### src/rtl/regfile_pkg.sv
// Shared widths and types for the datapath register file.
// Used by regfile_bank and regfile_read_port (optional feature macro: REGFILE_SCOREBOARD_EN).
package regfile_pkg;

  localparam int REGFILE_DATA_W = 16;
  localparam int REGFILE_ADDR_W = 2;

  typedef logic [REGFILE_DATA_W-1:0] regfile_data_t;
  typedef logic [REGFILE_ADDR_W-1:0] regfile_addr_t;

endpackage

### src/rtl/regfile_read_port.sv
// One registered read port of regfile_bank: selects an entry, forwards a
// same-edge write (bypass), forces entry 0 to zero when ZERO_REG=1, and
// registers data/valid (and, with REGFILE_SCOREBOARD_EN, the busy bit).
module regfile_read_port
  import regfile_pkg::*;
#(
  parameter int DATA_W   = REGFILE_DATA_W,
  parameter int ADDR_W   = REGFILE_ADDR_W,
  parameter int ZERO_REG = 0
) (
  input  logic                           clk,
  input  logic                           rst,
  input  logic                           rd_en,
  input  logic [ADDR_W-1:0]              rd_addr,
  input  logic [(DATA_W<<ADDR_W)-1:0]    entries_flat,
  input  logic                           wr_live,
  input  logic [ADDR_W-1:0]              wr_addr,
  input  logic [DATA_W-1:0]              wr_data,
`ifdef REGFILE_SCOREBOARD_EN
  input  logic [(1<<ADDR_W)-1:0]         busy_cleared,
  output logic                           rd_busy,
`endif
  output logic [DATA_W-1:0]              rd_data,
  output logic                           rd_valid
);

  localparam int DEPTH = 1 << ADDR_W;

  logic [DATA_W-1:0] entry_sel [DEPTH];
  logic [DATA_W-1:0] rd_data_next;
  logic [DATA_W-1:0] rd_data_reg;
  logic              rd_valid_reg;

  // Unpack the flat entry bus so the mux can index by address.
  genvar gi;
  generate
    for (gi = 0; gi < DEPTH; gi++) begin : g_unpack
      assign entry_sel[gi] = entries_flat[gi*DATA_W +: DATA_W];
    end
  endgenerate

  // Entry mux, then same-edge write forwarding, then hardwired-zero override.
  always_comb begin
    rd_data_next = entry_sel[rd_addr];
    if (wr_live && (wr_addr == rd_addr)) begin
      rd_data_next = wr_data;
    end
    if ((ZERO_REG != 0) && (rd_addr == '0)) begin
      rd_data_next = '0;
    end
  end

  // Output registers: data holds when no request, valid tracks the request.
  always_ff @(posedge clk or posedge rst) begin
    if (rst) begin
      rd_data_reg  <= '0;
      rd_valid_reg <= 1'b0;
    end else begin
      rd_valid_reg <= rd_en;
      if (rd_en) begin
        rd_data_reg <= rd_data_next;
      end
    end
  end

  assign rd_data  = rd_data_reg;
  assign rd_valid = rd_valid_reg;

`ifdef REGFILE_SCOREBOARD_EN
  logic rd_busy_reg;

  // Busy bit sampled after this edge's write-clear, alongside rd_data.
  always_ff @(posedge clk or posedge rst) begin
    if (rst) begin
      rd_busy_reg <= 1'b0;
    end else if (rd_en) begin
      rd_busy_reg <= busy_cleared[rd_addr];
    end
  end

  assign rd_busy = rd_busy_reg;
`endif

endmodule

### src/rtl/regfile_bank.sv
// Datapath register file: one write port, two registered read ports with
// write-to-read bypass and optional hardwired-zero entry 0.
// Optional feature macro REGFILE_SCOREBOARD_EN adds a per-entry pending
// (busy) scoreboard with claim input and rd_busy outputs.
module regfile_bank
  import regfile_pkg::*;
#(
  parameter int DATA_W   = REGFILE_DATA_W,
  parameter int ADDR_W   = REGFILE_ADDR_W,
  parameter int ZERO_REG = 0
) (
  input  logic              clk,
  input  logic              rst,
  input  logic              wr_en,
  input  logic [ADDR_W-1:0] wr_addr,
  input  logic [DATA_W-1:0] wr_data,
`ifdef REGFILE_SCOREBOARD_EN
  input  logic              claim_en,
  input  logic [ADDR_W-1:0] claim_addr,
  output logic              rd_busy1,
  output logic              rd_busy2,
`endif
  input  logic              rd_en1,
  input  logic [ADDR_W-1:0] rd_addr1,
  output logic [DATA_W-1:0] rd_data1,
  output logic              rd_valid1,
  input  logic              rd_en2,
  input  logic [ADDR_W-1:0] rd_addr2,
  output logic [DATA_W-1:0] rd_data2,
  output logic              rd_valid2
);

  localparam int DEPTH = 1 << ADDR_W;

  logic                      wr_live;
  logic [DEPTH*DATA_W-1:0]   entries_flat;

  // A write to entry 0 is discarded when entry 0 is hardwired to zero.
  assign wr_live = wr_en && !((ZERO_REG != 0) && (wr_addr == '0));

  genvar gi;
  generate
    for (gi = 0; gi < DEPTH; gi++) begin : g_entry
      logic [DATA_W-1:0] entry_reg;

      // Entry storage: cleared by reset, loaded by a live write to this index.
      always_ff @(posedge clk or posedge rst) begin
        if (rst) begin
          entry_reg <= '0;
        end else if (wr_live && (wr_addr == ADDR_W'(gi))) begin
          entry_reg <= wr_data;
        end
      end

      assign entries_flat[gi*DATA_W +: DATA_W] = entry_reg;
    end
  endgenerate

`ifdef REGFILE_SCOREBOARD_EN
  logic [DEPTH-1:0] busy_reg;
  logic [DEPTH-1:0] busy_cleared;
  logic [DEPTH-1:0] busy_next;
  logic             claim_live;

  assign claim_live = claim_en && !((ZERO_REG != 0) && (claim_addr == '0));

  // Write clears first, then claim sets, so a same-edge claim wins.
  always_comb begin
    busy_cleared = busy_reg;
    if (wr_live) begin
      busy_cleared[wr_addr] = 1'b0;
    end
    busy_next = busy_cleared;
    if (claim_live) begin
      busy_next[claim_addr] = 1'b1;
    end
  end

  // Pending-bit storage.
  always_ff @(posedge clk or posedge rst) begin
    if (rst) begin
      busy_reg <= '0;
    end else begin
      busy_reg <= busy_next;
    end
  end
`endif

  regfile_read_port #(
    .DATA_W   (DATA_W),
    .ADDR_W   (ADDR_W),
    .ZERO_REG (ZERO_REG)
  ) u_port1 (
    .clk          (clk),
    .rst          (rst),
    .rd_en        (rd_en1),
    .rd_addr      (rd_addr1),
    .entries_flat (entries_flat),
    .wr_live      (wr_live),
    .wr_addr      (wr_addr),
    .wr_data      (wr_data),
`ifdef REGFILE_SCOREBOARD_EN
    .busy_cleared (busy_cleared),
    .rd_busy      (rd_busy1),
`endif
    .rd_data      (rd_data1),
    .rd_valid     (rd_valid1)
  );

  regfile_read_port #(
    .DATA_W   (DATA_W),
    .ADDR_W   (ADDR_W),
    .ZERO_REG (ZERO_REG)
  ) u_port2 (
    .clk          (clk),
    .rst          (rst),
    .rd_en        (rd_en2),
    .rd_addr      (rd_addr2),
    .entries_flat (entries_flat),
    .wr_live      (wr_live),
    .wr_addr      (wr_addr),
    .wr_data      (wr_data),
`ifdef REGFILE_SCOREBOARD_EN
    .busy_cleared (busy_cleared),
    .rd_busy      (rd_busy2),
`endif
    .rd_data      (rd_data2),
    .rd_valid     (rd_valid2)
  );

endmodule
### config.mk
export PLATFORM = ihp-sg13g2
export DESIGN_NAME = regfile_bank
export DESIGN_NICKNAME = d
export VERILOG_FILES = /design/src/rtl/regfile_pkg.sv /design/src/rtl/regfile_read_port.sv /design/src/rtl/regfile_bank.sv
export SDC_FILE = /design/constraint.sdc
export NUM_CORES = 1
export LEC_CHECK = 0
export BUFFER_PORTS_ARGS = -buffer_cell sg13g2_buf_2
export CAP_MARGIN = 0
export CORE_ASPECT_RATIO = 1.4
export CORE_MARGIN = 20
export CORE_UTILIZATION = 39
export CTS_CLUSTER_DIAMETER = 80
export DETAILED_ROUTE_END_ITERATION = 6
export PLACE_DENSITY = 0.56
export SLEW_MARGIN = 20
export SYNTH_ARGS = -nofsm -noshare
export SYNTH_HDL_FRONTEND = slang
export SYNTH_SLANG_ARGS = --single-unit
### constraint.sdc
create_clock -name clk -period 4.7 [get_ports clk]
set_clock_uncertainty 0.2 [all_clocks]
set_input_delay 0.47 -clock clk [delete_from_list [all_inputs] [get_ports clk]]
set_output_delay 0.47 -clock clk [all_outputs]
set_load 0.02 [all_outputs]
# After elaboration in Yosys (flattened, before gate mapping)
# Index checks and enable logic that the tools add are counted.
[word_totals]
regBits = 98
input_bits = 27
out_inout_bits = 34
word_cells = 32
[op_classes]
magnitude_cmp = 2
n_eq_ne = 5
muxes = 8
n_bitwise = 2
n_reduce_logical = 7
[ops]
columns = ["op", "count"]
rows = [
  ["$mux 16", 6],
  ["$bmux 16 s2", 2],
  ["$ge 3x3->1 const B", 2],
  ["$logic_and 1x1->1", 6],
  ["$not 2->3", 2],
  ["$eq 2x2->1", 2],
  ["$eq 2x2->1 const B", 2],
  ["$eq 2x1->1 const B", 1],
  ["$logic_not 2->1", 1],
]

# Logic depth before layout (Yosys ltp)
# Gate-level depths: netlist of the first run.
[depth]
depth_word = 5
mapped_depth = 7
mapped_depth_nobuf = 4

# By module
# A second synthesis of the first run with hierarchy kept.
[unflattened]
cells_unflattened = 333
area_unflattened_um2 = 8622.6
[modules_own_cells]
columns = ["module", "instances", "cells_per_inst", "area_each_um2"]
rows = [
  ["regfile_bank", 1, 141, 4468.9],
  ["regfile_read_port", 2, 96, 2076.9],
]

# Worst setup path before layout of the first run
# No wires, ideal clock.
[synth_path]
path_kind = "input port to flip-flop"
from = "in rd_addr2[1]"
to = "reg u_port2.rd_data_reg[15], in the netlist u_port2.rd_data[15]"
setup_time_ns = 0.127
arrival_time_ns = 1.164
slack_ns = 3.209
cell_stages = 6
n_path_buf = 2
path_cell_list = "buf_16 xor2_1 nor4_2 buf_8 a22oi_1 o21ai_1"
[synth_between]
elab_chain_cells = 5
word_cells_on_any_way = 7
[synth_lines]
columns = ["element", "line", "source"]
rows = [
  ["start: declaration", "regfile_bank.sv:28", "input logic [ADDR_W-1:0] rd_addr2,"],
  ["$not 2->3 (implied by the code)", "regfile_read_port.sv:44", "rd_data_next = entry_sel[rd_addr];"],
  ["$bmux 16 s2", "regfile_read_port.sv:44", ""],
  ["$mux 16 (implied by the code) (2 in series)", "regfile_read_port.sv:44", ""],
  ["$mux 16 *", "regfile_read_port.sv:45", "if (wr_live && (wr_addr == rd_addr)) begin"],
  ["end signal: assignment", "regfile_read_port.sv:61", "rd_data_reg <= rd_data_next;"],
  ["end: declaration", "regfile_read_port.sv:31", "logic [DATA_W-1:0] rd_data_reg;"],
]
# Every way passes the cells marked *; elsewhere a longest branch is shown, timed or not. The select of a mux whose other input is x is not followed.
# A chain may end at the register's enable or synchronous reset.

# Worst setup path after layout of the first run
[layout_path]
from = "in wr_en"
to = "reg g_entry[1].entry_reg[15]"
[layout_between]
elab_chain_cells = 1
[layout_lines]
columns = ["element", "line", "source"]
rows = [
  ["start: declaration", "regfile_bank.sv:14", "input logic wr_en,"],
  ["$logic_and 1x1->1", "regfile_bank.sv:50", "end else if (wr_live && (wr_addr == ADDR_W'(gi))) begin"],
  ["end signal: assignment", "regfile_bank.sv:51", "entry_reg <= wr_data;"],
  ["end: declaration", "regfile_bank.sv:44", "logic [DATA_W-1:0] entry_reg;"],
]
# No other way between the ends.

==> flow_summary.yaml, run 1 <==
global_routing:
  grt-ovfl-total: 0
  grt_pass1_wl_mm: 25.96
  grt_start_max_net_pins: 17
  grt_pass1_vias: 3359
  antenna_found_initial: 0
  grt_usage: 0.06802
status:
  failed_checks: "fanout limit"
  status: "finished, violations left"
detailed_routing:
  drtAntennaViolNets: 0
  wire_per_inst_um: 39.09
  viasPerCell: 6.932
  first_iter_violations: 106
  wirelength_mm: 17.28
  dr.pass1.iters: 4
  via_count: 3064
  drc: 0
clocking:
  cts_tree: "done"
  cts_resized: 0
  htree_levels: 4
  cts_root_buf: "buf_8"
  post-cts-setup-buffers: 0
  clock_path_buffers: 2
  cts_sinks: 98
  clk_pin_slew_ns: 0.03
  cts_buffers: 17
  clk_latency_ns: 0.30
  cts_hold_buf: 0
timing:
  relSlewSlack: 0.7766
  drv_fanout: 1
  setup_tns_ns: 0
  post-route-period-util: 0.3616
  rsz0062_at_grt: "no"
  max_freq_ghz: 0.5884
  period_minus_slack_ns: 1.699
  finalMaxSlewViolations: 0
  hold_viol_final: 0
  tightest_slew_ns: 0.5602
  setup_violations: 0
yosys:
  synth_cell_types: 17
  yosysWarnings: 1
  synth_fp_nets: 361
  synth_area_leaders: "dfrbpq_1, mux4_1, mux2_1, a22oi_1, o21ai_1"
  avgSynthCellArea_sq_um: 25.71
  seq_area_frac_synth: 0.5593
  synth_cells: 334
  syn_area_sq_um: 8586
  yosysTopAreaCell: "dfrbpq_1"
  synth_top_area_share: 0.5593
  ys_seq_elements: 98
critical_path:
  cp_max_fo: 7
  crit_path_start_kind: "input port"
  cp.required_ns: 4.68
  worstPathArrival_ns: 1.68
  critPathKind: "in -> reg"
  endpoint_kind: "flop"
die:
  floorplan.rows: 45
  core_area_sq_um: 21230
  fp.dieH_um: 215.6
  ios: 61
  initial_utilization: 0.4044
  die_w_um: 165.4
  dieArea_sq_um: 35650
  n_tap_cell: 0
placed_design:
  postPlaceCellArea_sq_um: 9050
  port_buffers: 60
  place.gp.congestion: 0.4862
  hpwl_mm: 12.81
  dp_cells: 411
power:
  swShare: 0.1919
  p_comb_frac: 0.130
  pwr_density_cell_nw_per_um2: 252.4
  p_switching_mw: 0.4784
  intPower_mw: 2.013
  power.share.sequential: 0.560
  p_leak_nw: 775.7
  clockPowerShare: 0.310
  ir_drop_uv: 2805
job:
  max_cap_viol_count: 0
final_layout:
  diodes: 0
  final_area_sq_um: 9876
  largest_reg_flops: 64
  layout-drive-gt1-share: 0.1810
  fin_nets: 457
  n_fill_cell: 1211
  fin_cells: 442
  area_growth_pct: 15.03
worst_hold_path:
  hp-class: "in -> reg"
[cells by family (layout without fill, tap and decap cells)]
family | after synthesis | in the layout | share of synthesized area
and+or+nand+nor | 10 | 10 | 0.01353
xor gates and xnor gates | 4 | 4 | 0.006763
AOI/OAI and AO/OA | 64 | 64 | 0.07426
buffers and inverters | 62 | 170 | 0.06890
muxes | 96 | 96 | 0.2773
DFF | 98 | 98 | 0.5593
[worst max-delay path, cell delays in order]
cell	delay [ns]
buf_2	0.08
inv_1	0.10
nor3_1	0.46
buf_1	0.34
mux2_1	0.22
[placed cells by master (no fill, tap or decap), types with 4 or more instances in the layout]
cell type / synthesis / layout
buf_16: 2 / 16
nor3_1: 4 / 4
a22oi_1: 32 / 32
o21ai_1: 32 / 32
mux2_1: 64 / 64
mux4_1: 32 / 32
buf_2: 12 / 60
inv_1: 36 / 50
xor2_1: 4 / 4
buf_1: 4 / 42
dfrbpq_1: 98 / 98
[layer usage]
layer,part of all wire,GRT usage,wire length (um)
Metal3,0.47,0.1116,8068
Metal5,0,0,0
Metal4,0.0079,0,136
Metal2,0.53,0.1658,9072
[stage by stage]
| step | util | hold slack, ns | total power [mW] | setup slack (ns) |
|---|---|---|---|---|
| final | 0.4652 | 0.07473 | 2.493 | 3.001 |
| after CTS | 0.4652 | 0.07110 | 2.509 | 2.993 |
| after global routing | 0.4652 | 0.04188 | 2.579 | 2.906 |
| after global placement | 0.4263 | 0.1193 | 1.728 | 2.685 |
| after floorplan | - | 0.1084 | 1.616 | 2.134 |
| after detailed placement | 0.4263 | 0.1223 | 1.731 | 2.693 |
[Yosys cell counts]
cell type  count
nand3_1        2
dfrbpq_1      98
buf_2         12
nor4_2         2
buf_8          6
nor3_1         4
buf_1          4
nand2b_1       2
buf_4          1
buf_16         2
mux2_1        64
mux4_1        32
inv_1         36
xor2_1         4
a22oi_1       32
o21ai_1       32
inv_4          1
[power by group through the flow]
stage	combinational (mW)	sequential (mW)	clock [mW]
after floorplan	0.196	1.42	0
after global placement	0.326	1.40	0
after detailed placement	0.326	1.40	0
after CTS	0.329	1.40	0.784
after global routing	0.354	1.41	0.815
final	0.323	1.40	0.773
[worst paths after layout]
| kind | from | endpoint | slack, ns | cells past startpoint |
|---|---|---|---|---|
| worst max-delay path | wr_en | g_entry[1].entry_reg[15] | 3.00 | 5 |
| worst min-delay path | rd_en1 | u_port1.rd_valid | 0.07 | 1 |
| worst max register to register | g_entry[2].entry_reg[6] | u_port1.rd_data[6] | 3.83 | 3 |
| worst min register to register | g_entry[2].entry_reg[10] | g_entry[2].entry_reg[10] | 0.13 | 1 |
| max in group asynchronous | rst | u_port2.rd_data[2] | 3.01 | 6 |
| min in group asynchronous | rst | g_entry[0].entry_reg[12] | 0.30 | 2 |
[layout make-up]
cell class	count	area (sq um)	area share
Clock buffer	17	749.3	0.07588
Clock inverter	14	76.20	0.007716
Inverter	37	206.8	0.02094
Multi-Input combinational cell	174	3193	0.3234
Sequential cell	98	4801	0.4861
Timing Repair Buffer	102	849.1	0.08598
No activity file was read; power rests on OpenSTA's default activity.
==> run 2: changes to the inputs <==
--- a/config.mk
+++ b/config.mk
@@ -12,7 +12,7 @@
 export CORE_UTILIZATION = 39
 export CTS_CLUSTER_DIAMETER = 80
 export DETAILED_ROUTE_END_ITERATION = 6
-export PLACE_DENSITY = 0.56
+export PLACE_DENSITY = 0.59
 export SLEW_MARGIN = 20
 export SYNTH_ARGS = -nofsm -noshare
 export SYNTH_HDL_FRONTEND = slang
==> constraint.sdc (replaced) <==
create_clock -name clk -period 1.5 [get_ports clk]
set_clock_uncertainty 0.2 [all_clocks]
set_input_delay 0.15 -clock clk [delete_from_list [all_inputs] [get_ports clk]]
set_output_delay 0.15 -clock clk [all_outputs]
set_load 0.02 [all_outputs]
==> run 2 against run 1 <==
Net effect: the flow still finishes with violations (fanout limit); first-iteration DRC count rose by 27%; core utilization rose by 2.3 points; register-to-register slack worse by 3.2 ns; cell count grew 6.8%; sequential power grew to 3.1 times the previous value; critical endpoint is now u_port2.rd_data[1]; clock power grew to 3.1 times the previous value; global-route usage increased by 0.13 points; critical path depth grew 2; total power rose to 3.2 times the previous value; setup slack got worse by 2.9 ns; combinational power rose to 3.3 times the previous value; via count increased by 6.0%.
==> flow_summary.yaml, run 2 (synthesis results as in run 1) <==
final_layout:
  layout-drive-gt1-share: 0.2203
  final_common_cell: "dfrbpq_1"
  area_growth_pct: 20.82
  layout_common_cells: "dfrbpq_1, buf_2, mux2_1"
  largest_reg_flops: 64
  diodes: 0
  fin_cells: 472
  fin_nets: 487
  final_util: 0.4886
critical_path:
  cpPeakStageDelay_ns: 0.36
  worstPathArrival_ns: 1.38
  path_common_cell: "buf_2"
  endpoint_kind: "flop"
  cp.required_ns: 1.46
  path_cells: "dlygate4sd3_1 > buf_2 > xor2_1 > nor4_2 > buf_2 > a22oi_1 > o21ai_1"
  crit_path_start_kind: "input port"
  cp_max_fo: 8
  critPathKind: "in -> reg"
  cp_slowest_cell: "dlygate4sd3_1"
clocking:
  clk_latency_ns: 0.30
  cts_sinks: 98
  post-cts-setup-buffers: 0
  clock_path_buffers: 2
  cts_tree: "done"
  cts_root_buf: "buf_8"
  clk_pin_slew_ns: 0.03
  cts_resized: 0
  cts_buffers: 17
  htree_levels: 4
timing:
  rsz0062_at_grt: "no"
  drv_fanout: 1
  tightest_slew_ns: 0.3151
  finalMaxSlewViolations: 0
  period_minus_slack_ns: 1.419
  setup_violations: 0
  setup_tns_ns: 0
  hold_viol_final: 0
  max_freq_ghz: 0.7047
  relSlewSlack: 0.8743
  post-route-period-util: 0.9460
  fin_hold_ws_ns: 0.03738
detailed_routing:
  wirelength_mm: 17.68
  dr.pass1.iters: 4
  viasPerCell: 6.881
  first_iter_violations: 135
  drtAntennaViolNets: 0
  drc: 0
  wire_per_inst_um: 37.47
  via_count: 3248
die:
  fp.dieH_um: 215.6
  die_w_um: 165.4
  floorplan.rows: 45
  n_tap_cell: 0
  initial_utilization: 0.4044
  dieArea_sq_um: 35650
  ios: 61
  core_area_sq_um: 21230
power:
  ir_drop_uv: 6166
  pwr_density_cell_nw_per_um2: 759.1
  p_leak_nw: 756.3
global_routing:
  grt_pass1_wl_mm: 26.86
  grt-ovfl-total: 0
  antenna_found_initial: 0
  grt_start_max_net_pins: 17
  grt_usage: 0.06929
  grt_pass1_vias: 3529
status:
  status: "finished, violations left"
  failed_checks: "fanout limit"
worst_hold_path:
  hp-class: "in -> reg"
placed_design:
  hpwl_mm: 13.31
  place.gp.congestion: 0.5025
  dp_cells: 420
  port_buffers: 60
job:
  max_cap_viol_count: 0
==> run 2: layer usage <==
metal / GRT usage / vias up / wire length (um)
Metal4: 0 / 0 / 465
Metal5: 0 / - / 0
Metal1: - / 1615 / -
Metal2: 0.1664 / 1572 / 8945
Metal3: 0.1156 / 61 / 8272
==> run 2: critical path, delay by kind of cell <==
family,cells,cell delay [ns]
XOR/XNOR,1,0.12
AND/OR/NAND/NOR,1,0.25
AO/OA/AOI/OAI,2,0.15
buffers and inverters,3,0.70
==> run 2: per-stage QoR <==
stage	cell area (sq um)	total power [mW]	setup slack (ns)
after floorplan	8588	5.052	0.08558
after detailed placement	9204	5.447	0.1468
final	10370	7.874	0.08097
after global routing	10370	8.145	0.01251
after global placement	9204	5.436	0.1568
after CTS	10370	7.926	0.1005
==> run 2: where the power goes <==
group          internal, mW  total, mW  switching, mW
Sequential             4.15       4.38          0.229
Combinational         0.578       1.07          0.490
Clock                  1.62       2.43          0.803
Total                  6.35       7.87           1.52
==> run 2: final timing paths <==
| check | startpoint | to | slack [ns] | cells after the start |
|---|---|---|---|---|
| worst max-delay path | wr_addr[1] | u_port2.rd_data[1] | 0.08 | 7 |
| worst min-delay path | wr_en | g_entry[3].entry_reg[12] | 0.04 | 3 |
| worst max register to register | g_entry[3].entry_reg[5] | u_port1.rd_data[5] | 0.63 | 3 |
| worst min register to register | g_entry[3].entry_reg[10] | g_entry[3].entry_reg[10] | 0.13 | 1 |
| max in group asynchronous | rst | g_entry[2].entry_reg[12] | 0.40 | 5 |
| min in group asynchronous | rst | u_port2.rd_data[6] | 0.32 | 3 |
==> run 2: layout make-up <==
cell class              instances  area [sq um]
inverters                      37         208.7
multi-input cells             174          3193
repair buffers                132          1344
flip-flops and latches         98          4801
clock inverters                14         76.20
clock buffers                  17         749.3
fillers                      1180         10860
==> run 2: repair_timing <==
| item | CTS | global route |
|---|---|---|
| hold endpoints to repair | 100 | 0 |
| endpoints found under the setup margin | 0 | 0 |
| hold buffers | 21 | 0 |
==> run 3: changes to the inputs <==
--- a/config.mk
+++ b/config.mk
@@ -7,10 +7,11 @@
 export LEC_CHECK = 0
 export BUFFER_PORTS_ARGS = -buffer_cell sg13g2_buf_2
 export CAP_MARGIN = 0
-export CORE_ASPECT_RATIO = 1.4
+export CORE_ASPECT_RATIO = 1.5
 export CORE_MARGIN = 20
 export CORE_UTILIZATION = 39
 export CTS_CLUSTER_DIAMETER = 80
+export CTS_CLUSTER_SIZE = 4
 export DETAILED_ROUTE_END_ITERATION = 6
 export PLACE_DENSITY = 0.59
 export SLEW_MARGIN = 20
==> run 3 against run 2 <==
Net effect: the run still ends with fanout limit unresolved; die area up 0.21%; sequential cell count unchanged; sequential share of layout area down 0.15 points; routed wire length down 2.9%; core utilization down 0.44 points; setup slack better by 0.0062 ns; combinational power about the same; register-to-register slack better by 0.03 ns; first-iteration DRC count up 0.74%; maximum frequency up 0.44%.
==> flow_summary.yaml, run 3 (synthesis results as in run 1) <==
power:
  power.total_mw: 7.858
  ir_drop_uv: 10200
  p_leak_nw: 771.7
  pwr_density_cell_nw_per_um2: 755.1
critical_path:
  startpoint: "wr_addr[1]"
  path_cells: "dlygate4sd3_1 > buf_2 > xor2_1 > nor4_2 > buf_2 > a22oi_1 > o21ai_1"
  rr_startpoint: "g_entry[2].entry_reg[8]"
  cp_slowest_cell: "dlygate4sd3_1"
  reg2regPathDepth: 3
  crit_path_start_kind: "input port"
  path_common_cell: "buf_2"
  cpPeakStageDelay_ns: 0.36
  worstPathArrival_ns: 1.38
  critPathKind: "in -> reg"
  cp_max_fo: 7
  crit_path_end: "u_port1.rd_data[0]"
  reg2reg_slack_ns: 0.66
  endpoint_kind: "flop"
  cp.required_ns: 1.46
  r2r_end: "u_port2.rd_data[8]"
job:
  max_cap_viol_count: 0
global_routing:
  grt_start_max_net_pins: 17
  grt_usage: 0.06746
  antenna_found_initial: 0
  grt_pass1_wl_mm: 26.02
  grt_pass1_vias: 3487
  grt-ovfl-total: 0
timing:
  setup_violations: 0
  hold_viol_final: 0
  max_freq_ghz: 0.7078
  period_minus_slack_ns: 1.413
  tightest_slew_ns: 0.3391
  finalMaxSlewViolations: 0
  setup_tns_ns: 0
  post-route-period-util: 0.9419
  relSlewSlack: 0.8648
  drv_fanout: 1
  rsz0062_at_grt: "no"
detailed_routing:
  dr.pass1.iters: 5
  wirelength_mm: 17.18
  via_count: 3188
  first_iter_violations: 136
  drc: 0
  wire_per_inst_um: 35.86
  viasPerCell: 6.656
  drtAntennaViolNets: 0
clocking:
  post-cts-setup-buffers: 0
  clk_latency_ns: 0.30
  clock_path_buffers: 2
  clk_pin_slew_ns: 0.03
  cts_buffers: 17
  cts_tree: "done"
  htree_levels: 4
  cts_root_buf: "buf_8"
  cts_sinks: 98
die:
  dieArea_sq_um: 35730
  ios: 61
  initial_utilization: 0.3995
  die_w_um: 161.1
  fp.dieH_um: 221.7
  core_area_sq_um: 21490
  floorplan.rows: 47
  n_tap_cell: 0
final_layout:
  final_common_cell: "dfrbpq_1"
  largest_reg_flops: 64
  layout-drive-gt1-share: 0.1962
  regArea_sq_um: 4801
  layout_common_cells: "dfrbpq_1, buf_2, mux2_1"
  n_fill_cell: 1200
  fin_nets: 494
  area_growth_pct: 21.20
  multi_input_area_sq_um: 3193
  diodes: 0
status:
  failed_checks: "fanout limit"
  status: "finished, violations left"
placed_design:
  place.gp.congestion: 0.5196
  port_buffers: 60
  hpwl_mm: 13.15
worst_hold_path:
  hold_depth: 4
  hp-class: "in -> reg"
==> run 3: metal layers <==
layer	up-vias	global-route usage	wire [um]
Metal3	50	0.1065	7790
Metal5	-	0	10
Metal1	1634	-	-
Metal2	1500	0.1712	9035
Metal4	4	0	341
==> run 3: metrics by stage <==
stage                       util  cell area, sq um  setup slack [ns]  hold slack [ns]  std cells
after floorplan                -              8588           0.08558         -0.01777        334
after global placement    0.4295              9230            0.1365          0.05743        426
after detailed placement  0.4298              9237            0.1163          0.06007        427
after CTS                 0.4842             10410           0.05544          0.02477        479
after global routing      0.4842             10410          0.001401          0.02317        479
final                     0.4842             10410           0.08713          0.05301        479
==> run 3: area by class of cell <==
class | count | share of cell area
flip-flops and latches | 98 | 0.4614
multi-input cells | 174 | 0.3069
repair buffers | 139 | 0.1323
clock buffers | 17 | 0.07201
inverters | 37 | 0.02005
clock inverters | 14 | 0.007323
==> run 3: critical path, delay by kind of cell <==
family,cells,cell delay [ns]
simple gates,1,0.25
compound gates,2,0.15
buf+inv,3,0.70
xor+xnor,1,0.13
==> run 3: power breakdown <==
group	internal, mW	total (mW)	switching (mW)
Combinational	0.577	1.06	0.480
Sequential	4.15	4.37	0.221
Clock	1.62	2.43	0.804
==> run 3: how the worst min path moves through the flow <==
stage,start,end,slack (ns)
after global routing,wr_addr[0],g_entry[1].entry_reg[10],0.02
after CTS,wr_addr[0],g_entry[1].entry_reg[10],0.02
final,wr_addr[0],g_entry[1].entry_reg[10],0.05
after detailed placement,rd_en1,u_port1.rd_valid,0.06
after floorplan,rd_en1,u_port1.rd_valid,-0.02
after global placement,rd_en1,u_port1.rd_valid,0.06
==> run 3: repair_timing <==
action / in CTS / in global routing
hold buffers: 21 / 0
endpoints found under the hold margin: 101 / 0
endpoints found under the setup margin: 0 / 6
resized for setup: 0 / 0
